$ cat config.mk
export PLATFORM = asap7
export DESIGN_NAME = gate_bist_ctrl
export DESIGN_NICKNAME = d
export VERILOG_FILES = /design/src/rtl/gate_bist_ctrl.sv
export SDC_FILE = /design/constraint.sdc
export NUM_CORES = 1
export LEC_CHECK = 0
export BUFFER_PORTS_ARGS = -buffer_cell BUFx4_ASAP7_75t_R
export CORE_MARGIN = 2.5
export CORE_UTILIZATION = 30
export CORNER = BC
export DETAILED_ROUTE_END_ITERATION = 10
export GPL_TIMING_DRIVEN = 0
export SLEW_MARGIN = 5
export SYNTH_ARGS = -nofsm -noshare
export SYNTH_HDL_FRONTEND = slang
export SYNTH_SLANG_ARGS = --single-unit
$ cat constraint.sdc
# times in ps, capacitances in fF
create_clock -name i_clk -period 220 [get_ports i_clk]
set_clock_uncertainty 20 [all_clocks]
set_input_delay 22 -clock i_clk [delete_from_list [all_inputs] [get_ports i_clk]]
set_output_delay 22 -clock i_clk [all_outputs]
set_load 10 [all_outputs]
$ cat src/rtl/gate_bist_ctrl.sv
// -----------------------------------------------------------------------------
// gate_bist_ctrl
//   Built-in self-test sequencer for the basic_gates block. A run applies
//   the vectors {a,b} = 00, 01, 10, 11 in turn. Each vector is held for a
//   settle interval, then all seven gate outputs are sampled and compared
//   against the truth table. A run repeats the 4-vector sweep PASSES times.
//
// Parameters
//   SETTLE_CYCLES  cycles a,b are held before sampling (1..15)
//   PASSES         full 4-vector sweeps per run (1..255)
//
// Ports
//   i_clk          rising-edge clock
//   i_rst          synchronous active-high reset
//   i_start        run request, only looked at in IDLE
//   i_abort        cancel the run in progress (APPLY/WAIT/CHECK only)
//   o_a, o_b       registered stimulus to the gate block
//   i_g_*          the seven gate-block outputs
//   o_busy         run in progress (APPLY, WAIT, CHECK)
//   o_done         one-cycle pulse on normal completion
//   o_pass         last completed run had zero mismatches
//   o_fail_vec     bit i set if vector {a,b}=i mismatched in any sweep
//   o_fail_gates   sticky OR of mismatch masks
//                  [0]and [1]or [2]not_a [3]nand [4]nor [5]xor [6]xnor
//   o_err_count    number of mismatching vector checks, saturating at 255
// -----------------------------------------------------------------------------
module gate_bist_ctrl #(
  parameter int SETTLE_CYCLES = 2,
  parameter int PASSES        = 1
) (
  input  logic       i_clk,
  input  logic       i_rst,
  input  logic       i_start,
  input  logic       i_abort,
  output logic       o_a,
  output logic       o_b,
  input  logic       i_g_and,
  input  logic       i_g_or,
  input  logic       i_g_not_a,
  input  logic       i_g_nand,
  input  logic       i_g_nor,
  input  logic       i_g_xor,
  input  logic       i_g_xnor,
  output logic       o_busy,
  output logic       o_done,
  output logic       o_pass,
  output logic [3:0] o_fail_vec,
  output logic [6:0] o_fail_gates,
  output logic [7:0] o_err_count
);

  typedef enum logic [2:0] {
    ST_IDLE,
    ST_APPLY,
    ST_WAIT,
    ST_CHECK,
    ST_DONE
  } state_t;

  // The settle counter counts SETTLE_CYCLES-1 .. 0, so WAIT lasts exactly
  // SETTLE_CYCLES cycles.
  localparam logic [3:0] SETTLE_LOAD = 4'(SETTLE_CYCLES - 1);
  localparam logic [7:0] LAST_PASS   = 8'(PASSES - 1);

  state_t     r_state;
  state_t     w_state_next;

  logic [1:0] r_idx;
  logic [7:0] r_pass_cnt;
  logic [3:0] r_settle;
  logic       r_a;
  logic       r_b;
  logic       r_pass;
  logic [3:0] r_fail_vec;
  logic [6:0] r_fail_gates;
  logic [7:0] r_err_count;

  logic [6:0] w_sampled;
  logic [6:0] w_expected;
  logic [6:0] w_mask;
  logic       w_mismatch;
  logic [3:0] w_vec_hit;
  logic [7:0] w_err_next;
  logic [1:0] w_idx_next;
  logic       w_last_vec;
  logic       w_last_pass;
  logic       w_abort_run;

  // ---------------------------------------------------------------------------
  // Compare datapath: expected values come from the held a,b registers, so
  // the comparison is against exactly what the gate block has been seeing.
  // ---------------------------------------------------------------------------
  assign w_sampled  = {i_g_xnor, i_g_xor, i_g_nor, i_g_nand,
                       i_g_not_a, i_g_or, i_g_and};
  assign w_expected = {~(r_a ^ r_b), r_a ^ r_b, ~(r_a | r_b), ~(r_a & r_b),
                       ~r_a, r_a | r_b, r_a & r_b};
  assign w_mask     = w_expected ^ w_sampled;
  assign w_mismatch = |w_mask;

  generate
    for (genvar gi = 0; gi < 4; gi++) begin : g_vec_hit
      assign w_vec_hit[gi] = w_mismatch && (r_idx == 2'(gi));
    end
  endgenerate

  assign w_err_next  = (w_mismatch && (r_err_count != 8'hFF)) ?
                       r_err_count + 8'd1 : r_err_count;
  assign w_last_vec  = (r_idx == 2'd3);
  assign w_last_pass = (r_pass_cnt == LAST_PASS);
  // Index of the vector about to be applied; only meaningful on APPLY entry.
  assign w_idx_next  = (r_state == ST_CHECK) ? r_idx + 2'd1 : 2'd0;
  assign w_abort_run = i_abort && ((r_state == ST_APPLY) ||
                                   (r_state == ST_WAIT)  ||
                                   (r_state == ST_CHECK));

  // ---------------------------------------------------------------------------
  // FSM state register
  // ---------------------------------------------------------------------------
  always_ff @(posedge i_clk) begin
    if (i_rst) begin
      r_state <= ST_IDLE;
    end else begin
      r_state <= w_state_next;
    end
  end

  // ---------------------------------------------------------------------------
  // FSM next state and state-decoded outputs
  // ---------------------------------------------------------------------------
  always_comb begin
    w_state_next = r_state;
    o_busy       = 1'b0;
    o_done       = 1'b0;
    case (r_state)
      ST_IDLE: begin
        if (i_start) w_state_next = ST_APPLY;
      end
      ST_APPLY: begin
        o_busy = 1'b1;
        if (i_abort) w_state_next = ST_IDLE;
        else         w_state_next = ST_WAIT;
      end
      ST_WAIT: begin
        o_busy = 1'b1;
        if (i_abort)              w_state_next = ST_IDLE;
        else if (r_settle == 4'd0) w_state_next = ST_CHECK;
      end
      ST_CHECK: begin
        o_busy = 1'b1;
        if (i_abort)                       w_state_next = ST_IDLE;
        else if (w_last_vec && w_last_pass) w_state_next = ST_DONE;
        else                               w_state_next = ST_APPLY;
      end
      ST_DONE: begin
        o_done       = 1'b1;
        w_state_next = ST_IDLE;
      end
      default: begin
        w_state_next = ST_IDLE;
      end
    endcase
  end

  // ---------------------------------------------------------------------------
  // Sequencing counters, stimulus and result registers
  // ---------------------------------------------------------------------------
  always_ff @(posedge i_clk) begin
    if (i_rst) begin
      r_idx        <= 2'd0;
      r_pass_cnt   <= 8'd0;
      r_settle     <= 4'd0;
      r_a          <= 1'b0;
      r_b          <= 1'b0;
      r_pass       <= 1'b0;
      r_fail_vec   <= 4'd0;
      r_fail_gates <= 7'd0;
      r_err_count  <= 8'd0;
    end else begin
      if ((r_state == ST_IDLE) && i_start) begin
        r_idx        <= 2'd0;
        r_pass_cnt   <= 8'd0;
        r_pass       <= 1'b0;
        r_fail_vec   <= 4'd0;
        r_fail_gates <= 7'd0;
        r_err_count  <= 8'd0;
      end

      if (r_state == ST_APPLY) begin
        r_settle <= SETTLE_LOAD;
      end

      if ((r_state == ST_WAIT) && (r_settle != 4'd0)) begin
        r_settle <= r_settle - 4'd1;
      end

      // The compare is committed even when abort arrives in the same cycle.
      if (r_state == ST_CHECK) begin
        r_fail_vec   <= r_fail_vec | w_vec_hit;
        r_fail_gates <= r_fail_gates | w_mask;
        r_err_count  <= w_err_next;
        r_idx        <= r_idx + 2'd1;
        if (w_last_vec) r_pass_cnt <= r_pass_cnt + 8'd1;
      end

      // Verdict uses the count including the final check of the run.
      if ((r_state == ST_CHECK) && (w_state_next == ST_DONE)) begin
        r_pass <= (w_err_next == 8'd0);
      end else if (w_abort_run) begin
        r_pass <= 1'b0;
      end

      // a,b move only when a vector is applied or the sequencer goes idle.
      if (w_state_next == ST_APPLY) begin
        {r_a, r_b} <= w_idx_next;
      end else if ((w_state_next == ST_IDLE) && (r_state != ST_IDLE)) begin
        {r_a, r_b} <= 2'b00;
      end
    end
  end

  assign o_a          = r_a;
  assign o_b          = r_b;
  assign o_pass       = r_pass;
  assign o_fail_vec   = r_fail_vec;
  assign o_fail_gates = r_fail_gates;
  assign o_err_count  = r_err_count;

endmodule

== After elaboration in Yosys (flattened, before gate mapping) ==
Index checks and enable logic that the tools add are counted.
Word-level totals
  memories kept: 0
  memory bits (read-only): 0
  output and inout bits: 24
  bits in writable memories: 0
  input bits: 11
  logic and storage cells: 91
  bits in registers: 39
  latch bits: 0
Cells by class
  $lt $le $gt $ge: 0
  reductions and logical operators: 27
  add/subtract/negate cells: 4
  equality and inequality tests: 10
  shift-type cells: 0
  mux-type cells: 30
  $mul: 0
  bitwise operators: 10
  div/mod/pow operators: 0
Operators by type and width (count)
  8-bit two-way mux: 6
  8-bit by 1-bit adder with 8-bit output (second input constant): 2
  8-bit logical NOT: 2
  4-bit two-way mux: 4
  3-bit two-way mux: 5
  7-bit two-way mux: 2
  3-bit one-hot mux with 4 select lines: 1
  1-bit logical AND: 11
  1-bit two-way mux: 8
  2-bit two-way mux: 4
  8-bit != test (second input constant): 1
  7-bit bitwise OR: 1
  7-bit OR reduction: 1
  7-bit XOR: 1
  3-bit by 1-bit equality test with 1-bit output (second input constant): 2
  3-bit by 2-bit equality test with 1-bit output (second input constant): 2
  3-bit equality test (second input constant): 2
  3-bit logical NOT: 2
  2-bit nonzero test: 3
  3-bit nonzero test: 2
  2-bit equality test (second input constant): 2
  4-bit logical NOT: 1
  1-bit inverter: 4
  4-bit bitwise OR: 1
  other kinds (10): 11

== Depth between registers and ports, before layout ==
Gate-level depths: netlist of run 1.
  word-level depth: 9
  gate-level depth with buffers: 9
  depth with buffers taken out: 7

== Worst setup path after synthesis of run 1 ==
No wires, ideal clock.
  kind: register to register
  start point: reg r_b (netlist: o_b)
  end point: reg r_pass (netlist: o_pass)
  cell stages (with the launch flop): 10
  slack: -34.8 ps
  arrival time: 219.8 ps
  buffers on the path: 2
  setup time: 15.0 ps
  required time: 185.0 ps
  period minus slack after synthesis: 254.8 ps
  cells stage by stage: DFFHQNx1 > BUFx3 > INVx1 > AND5x1 > OR3x1 > OAI21x1 > BUFx3 > NAND2x1 > AND4x1 > AO21x2
On the way
  word-level cells in the longest chain between the ends: 8
  elaborated cells on any way between the ends: 12
  those cells by class: 2 x mux; 7 x bitwise; 3 x reduce/logical
RTL lines
  start, declared: RTL line 72  | logic r_b;
  start signal, assigned: RTL line 214  | {r_a, r_b} <= w_idx_next;
  1-bit AND (tied with other cells): RTL line 95, 96
  1-bit inverter: RTL line 95  | assign w_expected = {~(r_a ^ r_b), r_a ^ r_b, ~(r_a | r_b), ~(r_a & r_b),
  7-bit XOR *: RTL line 97  | assign w_mask = w_expected ^ w_sampled;
  7-bit OR reduction *: RTL line 98  | assign w_mismatch = |w_mask;
  1-bit logical AND *: RTL line 106  | assign w_err_next = (w_mismatch && (r_err_count != 8'hFF)) ?
  8-bit two-way mux *: RTL line 106
  8-bit logical NOT *: RTL line 207  | r_pass <= (w_err_next == 8'd0);
  1-bit two-way mux *: RTL line 206  | if ((r_state == ST_CHECK) && (w_state_next == ST_DONE)) begin
  end signal, assigned: RTL line 207
  end, declared: RTL line 73  | logic r_pass;
Every way passes the cells marked *; elsewhere a longest branch is shown, timed or not.
A chain may end at the register's enable or synchronous reset.

== Worst setup path after layout of run 1 ==
  start point: reg r_pass_cnt[5]
  end point: reg r_pass (netlist: o_pass)
On the way
  word-level cells in the longest chain between the ends: 8
  elaborated cells on any way between the ends: 9
  those cells by class: 1 x eq/ne; 4 x mux; 4 x reduce/logical
RTL lines
  start, declared: RTL line 69  | logic [7:0] r_pass_cnt;
  start signal, assigned: RTL line 202  | if (w_last_vec) r_pass_cnt <= r_pass_cnt + 8'd1;
  8-bit logical NOT *: RTL line 109  | assign w_last_pass = (r_pass_cnt == LAST_PASS);
  1-bit logical AND *: RTL line 151  | else if (w_last_vec && w_last_pass) w_state_next = ST_DONE;
  3-bit two-way mux *: RTL line 151
  3-bit two-way mux *: RTL line 150  | if (i_abort) w_state_next = ST_IDLE;
  3-bit one-hot mux with 4 select lines *: RTL line 134  | case (r_state)
  3-bit equality test *: RTL line 206
  1-bit logical AND *: RTL line 206
  3-bit nonzero test (no source line) or 1-bit two-way mux (tied branches)
Marked as above.

==> results.toml, run 1 <==
[cts]
clkSinkCount = 39
clockRootBuffer = "BUFx2"
cts_htree_levels = 2
ctsLongestPathBuffers = 2
clk_latency_ps = 42
cts_tree = "done"
numCtsBuffers = 5
clkTransAtPathRegs_ps = 31

[synth]
ys_seq_elements = 39
syn_area_um2 = 32.5
synthFlopType = "DFFHQNx1"
yosysWarnings = 1
syn_nets = 279
postSynth.asyncResetShare = 0
synth-seq-area-share = 0.350
syn_avg_cell_area_um2 = 0.121
synth_cell_types = 32
syn_inst = 268

[global_routing]
grt_max_degree = 14
grt.overflow.total = 0
track_usage = 0.0371
first_global_vias = 2393
grt_pass1_wl_um = 1190

[worst_setup_path]
cp-start-kind = "flop"
worstPathArrival_ps = 240
cp.required_ps = 233
r2r.worst_path.cells = 6
end_kind = "flop"
cp_max_fo = 6
path_class = "flop to flop"

[drt]
drt_iter0_drc = 61
m4_length_um = 82
routed_via_density = 6.24
drc_errors = 0
dr_wl_m3_um = 326
vias = 2553
wl_per_cell_um = 1.82
ant_nets = 0
wl_um = 745
dr.pass1.iters = 4
drt-m2-wl_um = 321

[power_and_ir_drop]
leakagePower_nw = 29.8
comb_power_share = 0.136
total_power_uw = 485
ir_worst_vdd_mv = 2.67
p_sw_frac = 0.284
power_switching_uw = 138
power_frac_clock = 0.308
intPower_uw = 347
powerDensity_nw_per_um2 = 11600
seq_power_share = 0.556

[floorplan]
core_area_um2 = 103
pin_count = 35
die_w_um = 15.4
start_util = 0.315
rows = 37
fp.dieH_um = 15.4
die_area_um2 = 237

[timing]
rsz0062_at_grt = "yes"
finalSetupViolations = 6
tightestPinTransition_ps = 50.8
maxSlewHeadroom = 0.841
hold_viol = 0
maxSlewViolCount = 0
fin_ws_ps = -6.97
whs_ps = 0.806
period_minus_slack_ps = 227
post-route-period-util = 1.03
fmax_mhz = 4410

[placed_design]
dp.cells = 375
globalplace.congestion = 0.537
port-buffer-count = 33
dp_hpwl_um = 554

[layout]
multi_input_area_um2 = 18.5
final_cells = 409
mostFrequentLayoutCell = "INVx1"
drive_gt1_frac = 0.415
num-fill-cells = 531
antennaDiodeCount = 0
nets = 345
final_cell_mix = "INVx1, DFFHQNx1, BUFx4"
seqCellArea_um2 = 11.4
synthToLayoutAreaGrowth_pct = 28.2

[outcome]
violations = "setup timing"
outcome = "finished with violations"

[job]
max_cap_viol_count = 0

[hold_path]
hold_depth = 4
min_path_type = "input pin to flop"
-- critical path, stage by stage (launching register included) --
cell and delay (ps):
DFFHQNx1 57, AND5x2 33, AND5x2 25, AND3x4 21, AND4x1 22, AND4x1 22, AO21x2 15
-- path summary, 6_finish.rpt --
kind	from	to	slack [ps]
worst max-delay path	r_pass_cnt[5]$_SDFF_PP0_	o_pass$_SDFFE_PP0P_	-7
worst min-delay path	i_rst	o_fail_vec[0]$_SDFFE_PP0P_	0.8
worst max register to register	r_pass_cnt[5]$_SDFF_PP0_	o_pass$_SDFFE_PP0P_	-7
worst min register to register	o_fail_vec[0]$_SDFFE_PP0P_	o_fail_vec[0]$_SDFFE_PP0P_	16
-- through the flow --
stage / TNS, ps / utilization / worst slack [ps] / cell area (µm²)
after floorplan: -26.2 / - / -10.1 / 32.7
after global placement: -90.8 / 0.371 / -18.3 / 38.3
after detailed placement: -95.1 / 0.371 / -18.7 / 38.3
after CTS: -19.8 / 0.401 / -7.33 / 41.3
after global routing: -66.7 / 0.404 / -13.3 / 41.6
final: -20.4 / 0.404 / -6.97 / 41.6
-- per-layer routing --
layer  track usage  vias to the layer above  share of wire
M1               -                     1050              -
M2          0.0875                     1352           0.43
M3          0.0663                      130           0.44
M4          0.0209                       21           0.11
M5         0.00658                        0          0.017
M6               0                        0              0
M7               0                        -              0
-- sequential cells by signal, indices dropped and copies added, names as in the netlist --
name and count:
o_fail_gates 7, o_a 1, o_fail_vec 4, r_idx 2
o_pass 1, r_pass_cnt 8, o_b 1, o_err_count 8
r_settle 4, r_state 3
-- final cells by class --
| cell class | instances | area share |
|---|---|---|
| well taps | 74 | 0.0518 |
| repair buffers | 59 | 0.135 |
| clock inverters | 2 | 0.00455 |
| clock buffers | 6 | 0.0116 |
| inverters | 44 | 0.0476 |
| plain buffers | 12 | 0.0319 |
| flip-flops and latches | 39 | 0.275 |
| multi-input cells | 173 | 0.443 |
-- timing repair --
item,CTS,global route
pin swaps,9,5
endpoints found under the setup margin,10,10
gates resized for setup,8,4
cloned,0,0
endpoints found under the hold margin,10,0
setup buffers,17,3
hold buffers,6,0
-- power by group through the flow --
stage / combinational (mW) / clock (mW) / sequential (mW)
floorplan: 0.0467 / 0 / 0.281
global placement: 0.0617 / 0 / 0.281
detailed placement: 0.0618 / 0 / 0.281
CTS: 0.0660 / 0.154 / 0.270
global route: 0.0691 / 0.161 / 0.270
finish: 0.0660 / 0.149 / 0.270
-- cell families (layout without fill, tap and decap cells) --
group / Yosys count / count (layout) / share of synthesized area
buffers and inverters: 56 / 123 / 0.0916
XOR/XNOR: 10 / 10 / 0.0494
AO/OA/AOI/OAI: 64 / 64 / 0.213
flip-flops: 39 / 39 / 0.350
AND/OR/NAND/NOR: 99 / 99 / 0.296
-- Yosys cell counts, types with 4 or more instances --
| master | number | area, µm² |
|---|---|---|
| OAI22x1 | 4 | 0.583 |
| AO32x1 | 7 | 0.816 |
| AND3x1 | 11 | 0.962 |
| AND2x2 | 10 | 0.875 |
| OR3x1 | 16 | 1.40 |
| AOI21x1 | 9 | 1.05 |
| DFFHQNx1 | 39 | 11.4 |
| OAI21x1 | 4 | 0.467 |
| BUFx2 | 8 | 0.583 |
| INVx1 | 44 | 1.92 |
| AO21x1 | 16 | 1.40 |
| NAND2x1 | 16 | 1.40 |
| AND5x1 | 5 | 0.583 |
| NOR2x1 | 13 | 1.14 |
| AND4x1 | 13 | 1.33 |
| OA21x2 | 18 | 1.84 |
| XNOR2x2 | 9 | 1.44 |
| OR2x2 | 6 | 0.525 |
Note: power is estimated with default switching activity, not from simulation.
==> run 2: changes to the inputs <==
--- a/config.mk
+++ b/config.mk
@@ -7,7 +7,7 @@
 export LEC_CHECK = 0
 export BUFFER_PORTS_ARGS = -buffer_cell BUFx4_ASAP7_75t_R
 export CORE_MARGIN = 2.5
-export CORE_UTILIZATION = 30
+export CORE_UTILIZATION = 25
 export CORNER = BC
 export DETAILED_ROUTE_END_ITERATION = 10
 export GPL_TIMING_DRIVEN = 0
==> results.toml, run 2 (same netlist as run 1, synthesis figures left out) <==
[outcome]
outcome = "finished with violations"
violations = "setup timing"

[layout]
final_cells = 417
drive_gt1_frac = 0.424
nets = 345
mostFrequentLayoutCell = "INVx1"
fin_area_um2 = 42.2
antennaDiodeCount = 0
synthToLayoutAreaGrowth_pct = 30.0
final_cell_mix = "INVx1, BUFx4, DFFHQNx1"

[timing]
fmax_mhz = 4450
finalSetupViolations = 4
post-route-period-util = 1.02
maxSlewViolCount = 0
hold_viol = 0
rsz0062_at_grt = "yes"
fin_ws_ps = -4.79
maxSlewHeadroom = 0.832
period_minus_slack_ps = 225
tightestPinTransition_ps = 53.9

[drt]
drt_iter0_drc = 58
drc_errors = 0
routed_via_density = 6.19
dr.pass1.iters = 3
wl_um = 757
ant_nets = 0
wl_per_cell_um = 1.82
vias = 2581

[power_and_ir_drop]
leakagePower_nw = 30.2
ir_worst_vdd_mv = 3.39
powerDensity_nw_per_um2 = 12500
total_power_uw = 530

[placed_design]
globalplace.congestion = 0.536
dp_hpwl_um = 563
port-buffer-count = 33
dp.cells = 383
placed_cell_area_um2 = 38.5

[cts]
clkSinkCount = 39
clkTransAtPathRegs_ps = 21
numCtsBuffers = 5
clk_latency_ps = 44
cts_htree_levels = 2
ctsLongestPathBuffers = 2
clockRootBuffer = "BUFx4"
cts_tree = "done"

[hold_path]
min_path_type = "input pin to flop"

[floorplan]
rows = 41
die_area_um2 = 269
pin_count = 35
fp.dieH_um = 16.4
start_util = 0.259
core_area_um2 = 126
die_w_um = 16.4

[worst_setup_path]
end_kind = "flop"
cp_max_fo = 5
path_class = "flop to flop"
cp.required_ps = 229
crit_chain = "BUFx6f -> AND5x1 -> OR3x1 -> OAI21x1 -> BUFx6f -> AND4x1 -> OA211x2 -> AOI211x1"
critPathSlowestCell = "DFFHQNx1"
cp_slowest_stage_delay_ps = 47
cpMostUsedCell = "BUFx6f"
cp-start-kind = "flop"
worstPathArrival_ps = 234

[global_routing]
track_usage = 0.0340
first_global_vias = 2405
grt_pass1_wl_um = 1180
grt_max_degree = 13
grt.overflow.total = 0

[job]
max_cap_viol_count = 0
[run 2: changes by cell type in the layout (fill, tap and decap cells not counted), sizes merged]
cell | before | now
BUF | 77 | 78
INV | 46 | 45
[run 2: routing by layer]
| metal | vias to the layer above | track usage | wire length, µm |
|---|---|---|---|
| M7 | - | 0 | 0 |
| M6 | 0 | 0 | 0 |
| M5 | 0 | 0.0132 | 36 |
| M4 | 27 | 0.0130 | 59 |
| M3 | 97 | 0.0649 | 358 |
| M2 | 1407 | 0.0746 | 303 |
| M1 | 1050 | - | - |
[run 2: path summary, 6_finish.rpt]
path	startpoint	end	slack [ps]	depth (start not counted)
worst max-delay path	o_a$_SDFFE_PP0P_	o_err_count[3]$_SDFFE_PP0P_	-5	8
worst min-delay path	i_rst	o_fail_vec[2]$_SDFFE_PP0P_	1	4
worst max register to register	o_a$_SDFFE_PP0P_	o_err_count[3]$_SDFFE_PP0P_	-5	8
worst min register to register	o_fail_vec[0]$_SDFFE_PP0P_	o_fail_vec[0]$_SDFFE_PP0P_	16	1
[run 2: worst max-delay path: cells and delay by family, from the launching register on]
kind	cells	cell delay (ps)
AO/OA/AOI/OAI	3	49
AND/OR/NAND/NOR	3	60
flip-flops	1	47
buffers and inverters	2	35
[run 2: layout make-up]
class	instances	area, µm²
multi-input cells	173	18.5
flip-flops and latches	39	11.4
repair buffers	59	5.66
clock inverters	1	0.0729
plain buffers	12	1.33
well taps	82	2.39
inverters	44	1.98
clock buffers	7	0.860
fillers	609	83.3
[run 2: power by group]
part	internal (mW)	leakage, nW	switching (mW)	total, mW
sequential	0.268	6.65	0.00155	0.270
clock	0.0984	0.745	0.0945	0.193
combinational	0.0305	22.8	0.0366	0.0671
total	0.397	30.2	0.133	0.530
[run 2: timing repair]
| item | CTS | global route |
|---|---|---|
| gates resized for setup | 14 | 5 |
| endpoints found under the hold margin | 10 | 1 |
| hold buffers | 5 | 1 |
| gates cloned | 1 | 0 |
| setup buffers | 16 | 3 |
| setup endpoints to repair | 10 | 12 |
| pin swaps | 14 | 6 |
[run 2: metrics by stage]
step	TNS, ps	worst slack, ps	utilization	hold slack (ps)
after detailed placement	-98.7	-18.0	0.307	15.5
after global routing	-48.7	-13.0	0.336	1.48
after floorplan	-26.2	-10.1	-	8.97
after CTS	-9.30	-5.68	0.333	0.0963
after global placement	-96.4	-18.0	0.307	15.9
final	-6.55	-4.79	0.336	1.35
==> run 3: changes to the inputs <==
--- a/config.mk
+++ b/config.mk
@@ -11,6 +11,7 @@
 export CORNER = BC
 export DETAILED_ROUTE_END_ITERATION = 10
 export GPL_TIMING_DRIVEN = 0
+export HOLD_SLACK_MARGIN = 6.0
 export SLEW_MARGIN = 5
 export SYNTH_ARGS = -nofsm -noshare
 export SYNTH_HDL_FRONTEND = slang
==> results.toml, run 3 (same netlist as run 1, synthesis figures left out) <==
[placed_design]
dp_hpwl_um = 563
placed_cell_area_um2 = 38.5
globalplace.congestion = 0.536
port-buffer-count = 33
place_ws_ps = -18.0

[timing]
tightestPinTransition_ps = 53.9
finalSetupTns_ps = -7.09
maxSlewHeadroom = 0.832
finalSetupViolations = 5
rsz0062_at_grt = "yes"
period_minus_slack_ps = 225
fmax_mhz = 4450
maxSlewViolCount = 0
hold_viol = 0
fin_ws_ps = -4.77
post-route-period-util = 1.02

[cts]
clkSinkCount = 39
cts_tree = "done"
clk_latency_ps = 43
clkTransAtPathRegs_ps = 19
ctsLongestPathBuffers = 2
cts_htree_levels = 2
numCtsBuffers = 5
clockRootBuffer = "BUFx4"

[layout]
drive_gt1_frac = 0.424
nets = 345
final_cell_mix = "INVx1, BUFx4, DFFHQNx1"
post-route-util = 0.336
mostFrequentLayoutCell = "INVx1"
antennaDiodeCount = 0
fin_area_um2 = 42.2
synthToLayoutAreaGrowth_pct = 30.0

[floorplan]
core_area_um2 = 126
die_w_um = 16.4
pin_count = 35
start_util = 0.259
rows = 41
die_area_um2 = 269
fp.dieH_um = 16.4

[worst_setup_path]
cp-start-kind = "flop"
crit_family = "simple AND/OR/NAND/NOR gates"
cp.required_ps = 229
crit_chain = "BUFx6f -> NOR2x2 -> AND4x1 -> OR3x1 -> OAI21x1 -> BUFx6f -> AND4x1 -> OA211x2 -> AOI211x1"
worstPathArrival_ps = 234
end_kind = "flop"
cp_max_fo = 5
path_class = "flop to flop"
cp_slowest_stage_delay_ps = 46
critPathSlowestCell = "DFFHQNx1"
path_buf_inv = 2

[drt]
dr.pass1.iters = 3
vias = 2568
routed_via_density = 6.16
drc_errors = 0
drt_iter0_drc = 58
wl_per_cell_um = 1.82
ant_nets = 0
wl_um = 760

[power_and_ir_drop]
ir_worst_vdd_mv = 3.40
powerDensity_nw_per_um2 = 12600
leakagePower_nw = 30.2

[global_routing]
grt_pass1_wl_um = 1180
first_global_vias = 2413
grt.overflow.total = 0
grt_max_degree = 13
track_usage = 0.0341

[hold_path]
min_path_type = "input pin to flop"

[job]
max_cap_viol_count = 0

[outcome]
violations = "setup timing"
outcome = "finished with violations"
run 3: area by class of cell:
class                           instances  area, µm²
Fill cell                             615       83.3
Clock inverter                          1     0.0729
Sequential cell                        39       11.4
Multi-Input combinational cell        173       18.5
Buffer                                 12       1.33
Timing Repair Buffer                   59       5.66
Inverter                               44       1.98
Clock buffer                            7      0.860
Tap cell                               82       2.39
run 3: worst paths after layout:
path,startpoint,end,slack (ps),cells past startpoint
min,i_abort,o_pass$_SDFFE_PP0P_,7,5
min reg2reg,o_fail_vec[0]$_SDFFE_PP0P_,o_fail_vec[0]$_SDFFE_PP0P_,16,1
max reg2reg,o_a$_SDFFE_PP0P_,o_err_count[3]$_SDFFE_PP0P_,-5,9
max,o_a$_SDFFE_PP0P_,o_err_count[3]$_SDFFE_PP0P_,-5,9
run 3: what timing repair did:
action,in CTS,in global routing
setup buffers,16,3
pin swaps,14,6
gates cloned,1,0
endpoints found under the hold margin,21,0
endpoints found under the setup margin,10,12
hold buffers,6,0
gates resized for setup,14,5
run 3: through the flow:
| step | hold WS [ps] | power, mW | cells |
|---|---|---|---|
| 6_report | 6.58 | 0.530 | 417 |
| 5_1_grt | 6.43 | 0.544 | 417 |
| 4_1_cts | 6.70 | 0.533 | 414 |
| 3_5_place_dp | 15.5 | 0.343 | 383 |
| 3_3_place_gp | 15.9 | 0.343 | 383 |
| 2_1_floorplan | 8.97 | 0.327 | 268 |
run 3: where the power goes:
| part | internal (mW) | switching [mW] |
|---|---|---|
| Clock | 0.0984 | 0.0948 |
| Combinational | 0.0305 | 0.0367 |
| Sequential | 0.268 | 0.00155 |
run 3: worst min-delay path: stages:
cell     delay, ps
BUFx2           10
BUFx4           18
NAND2x1          6
AND4x1          12
AO21x2          14
run 3: routing by layer:
metal	part of all wire	track usage	vias up	wire, µm
M7	0	0	-	0
M6	0	0	0	0
M5	0.050	0.0128	0	38
M4	0.080	0.0130	26	61
M3	0.47	0.0655	111	357
M2	0.40	0.0747	1381	302
M1	-	-	1050	-
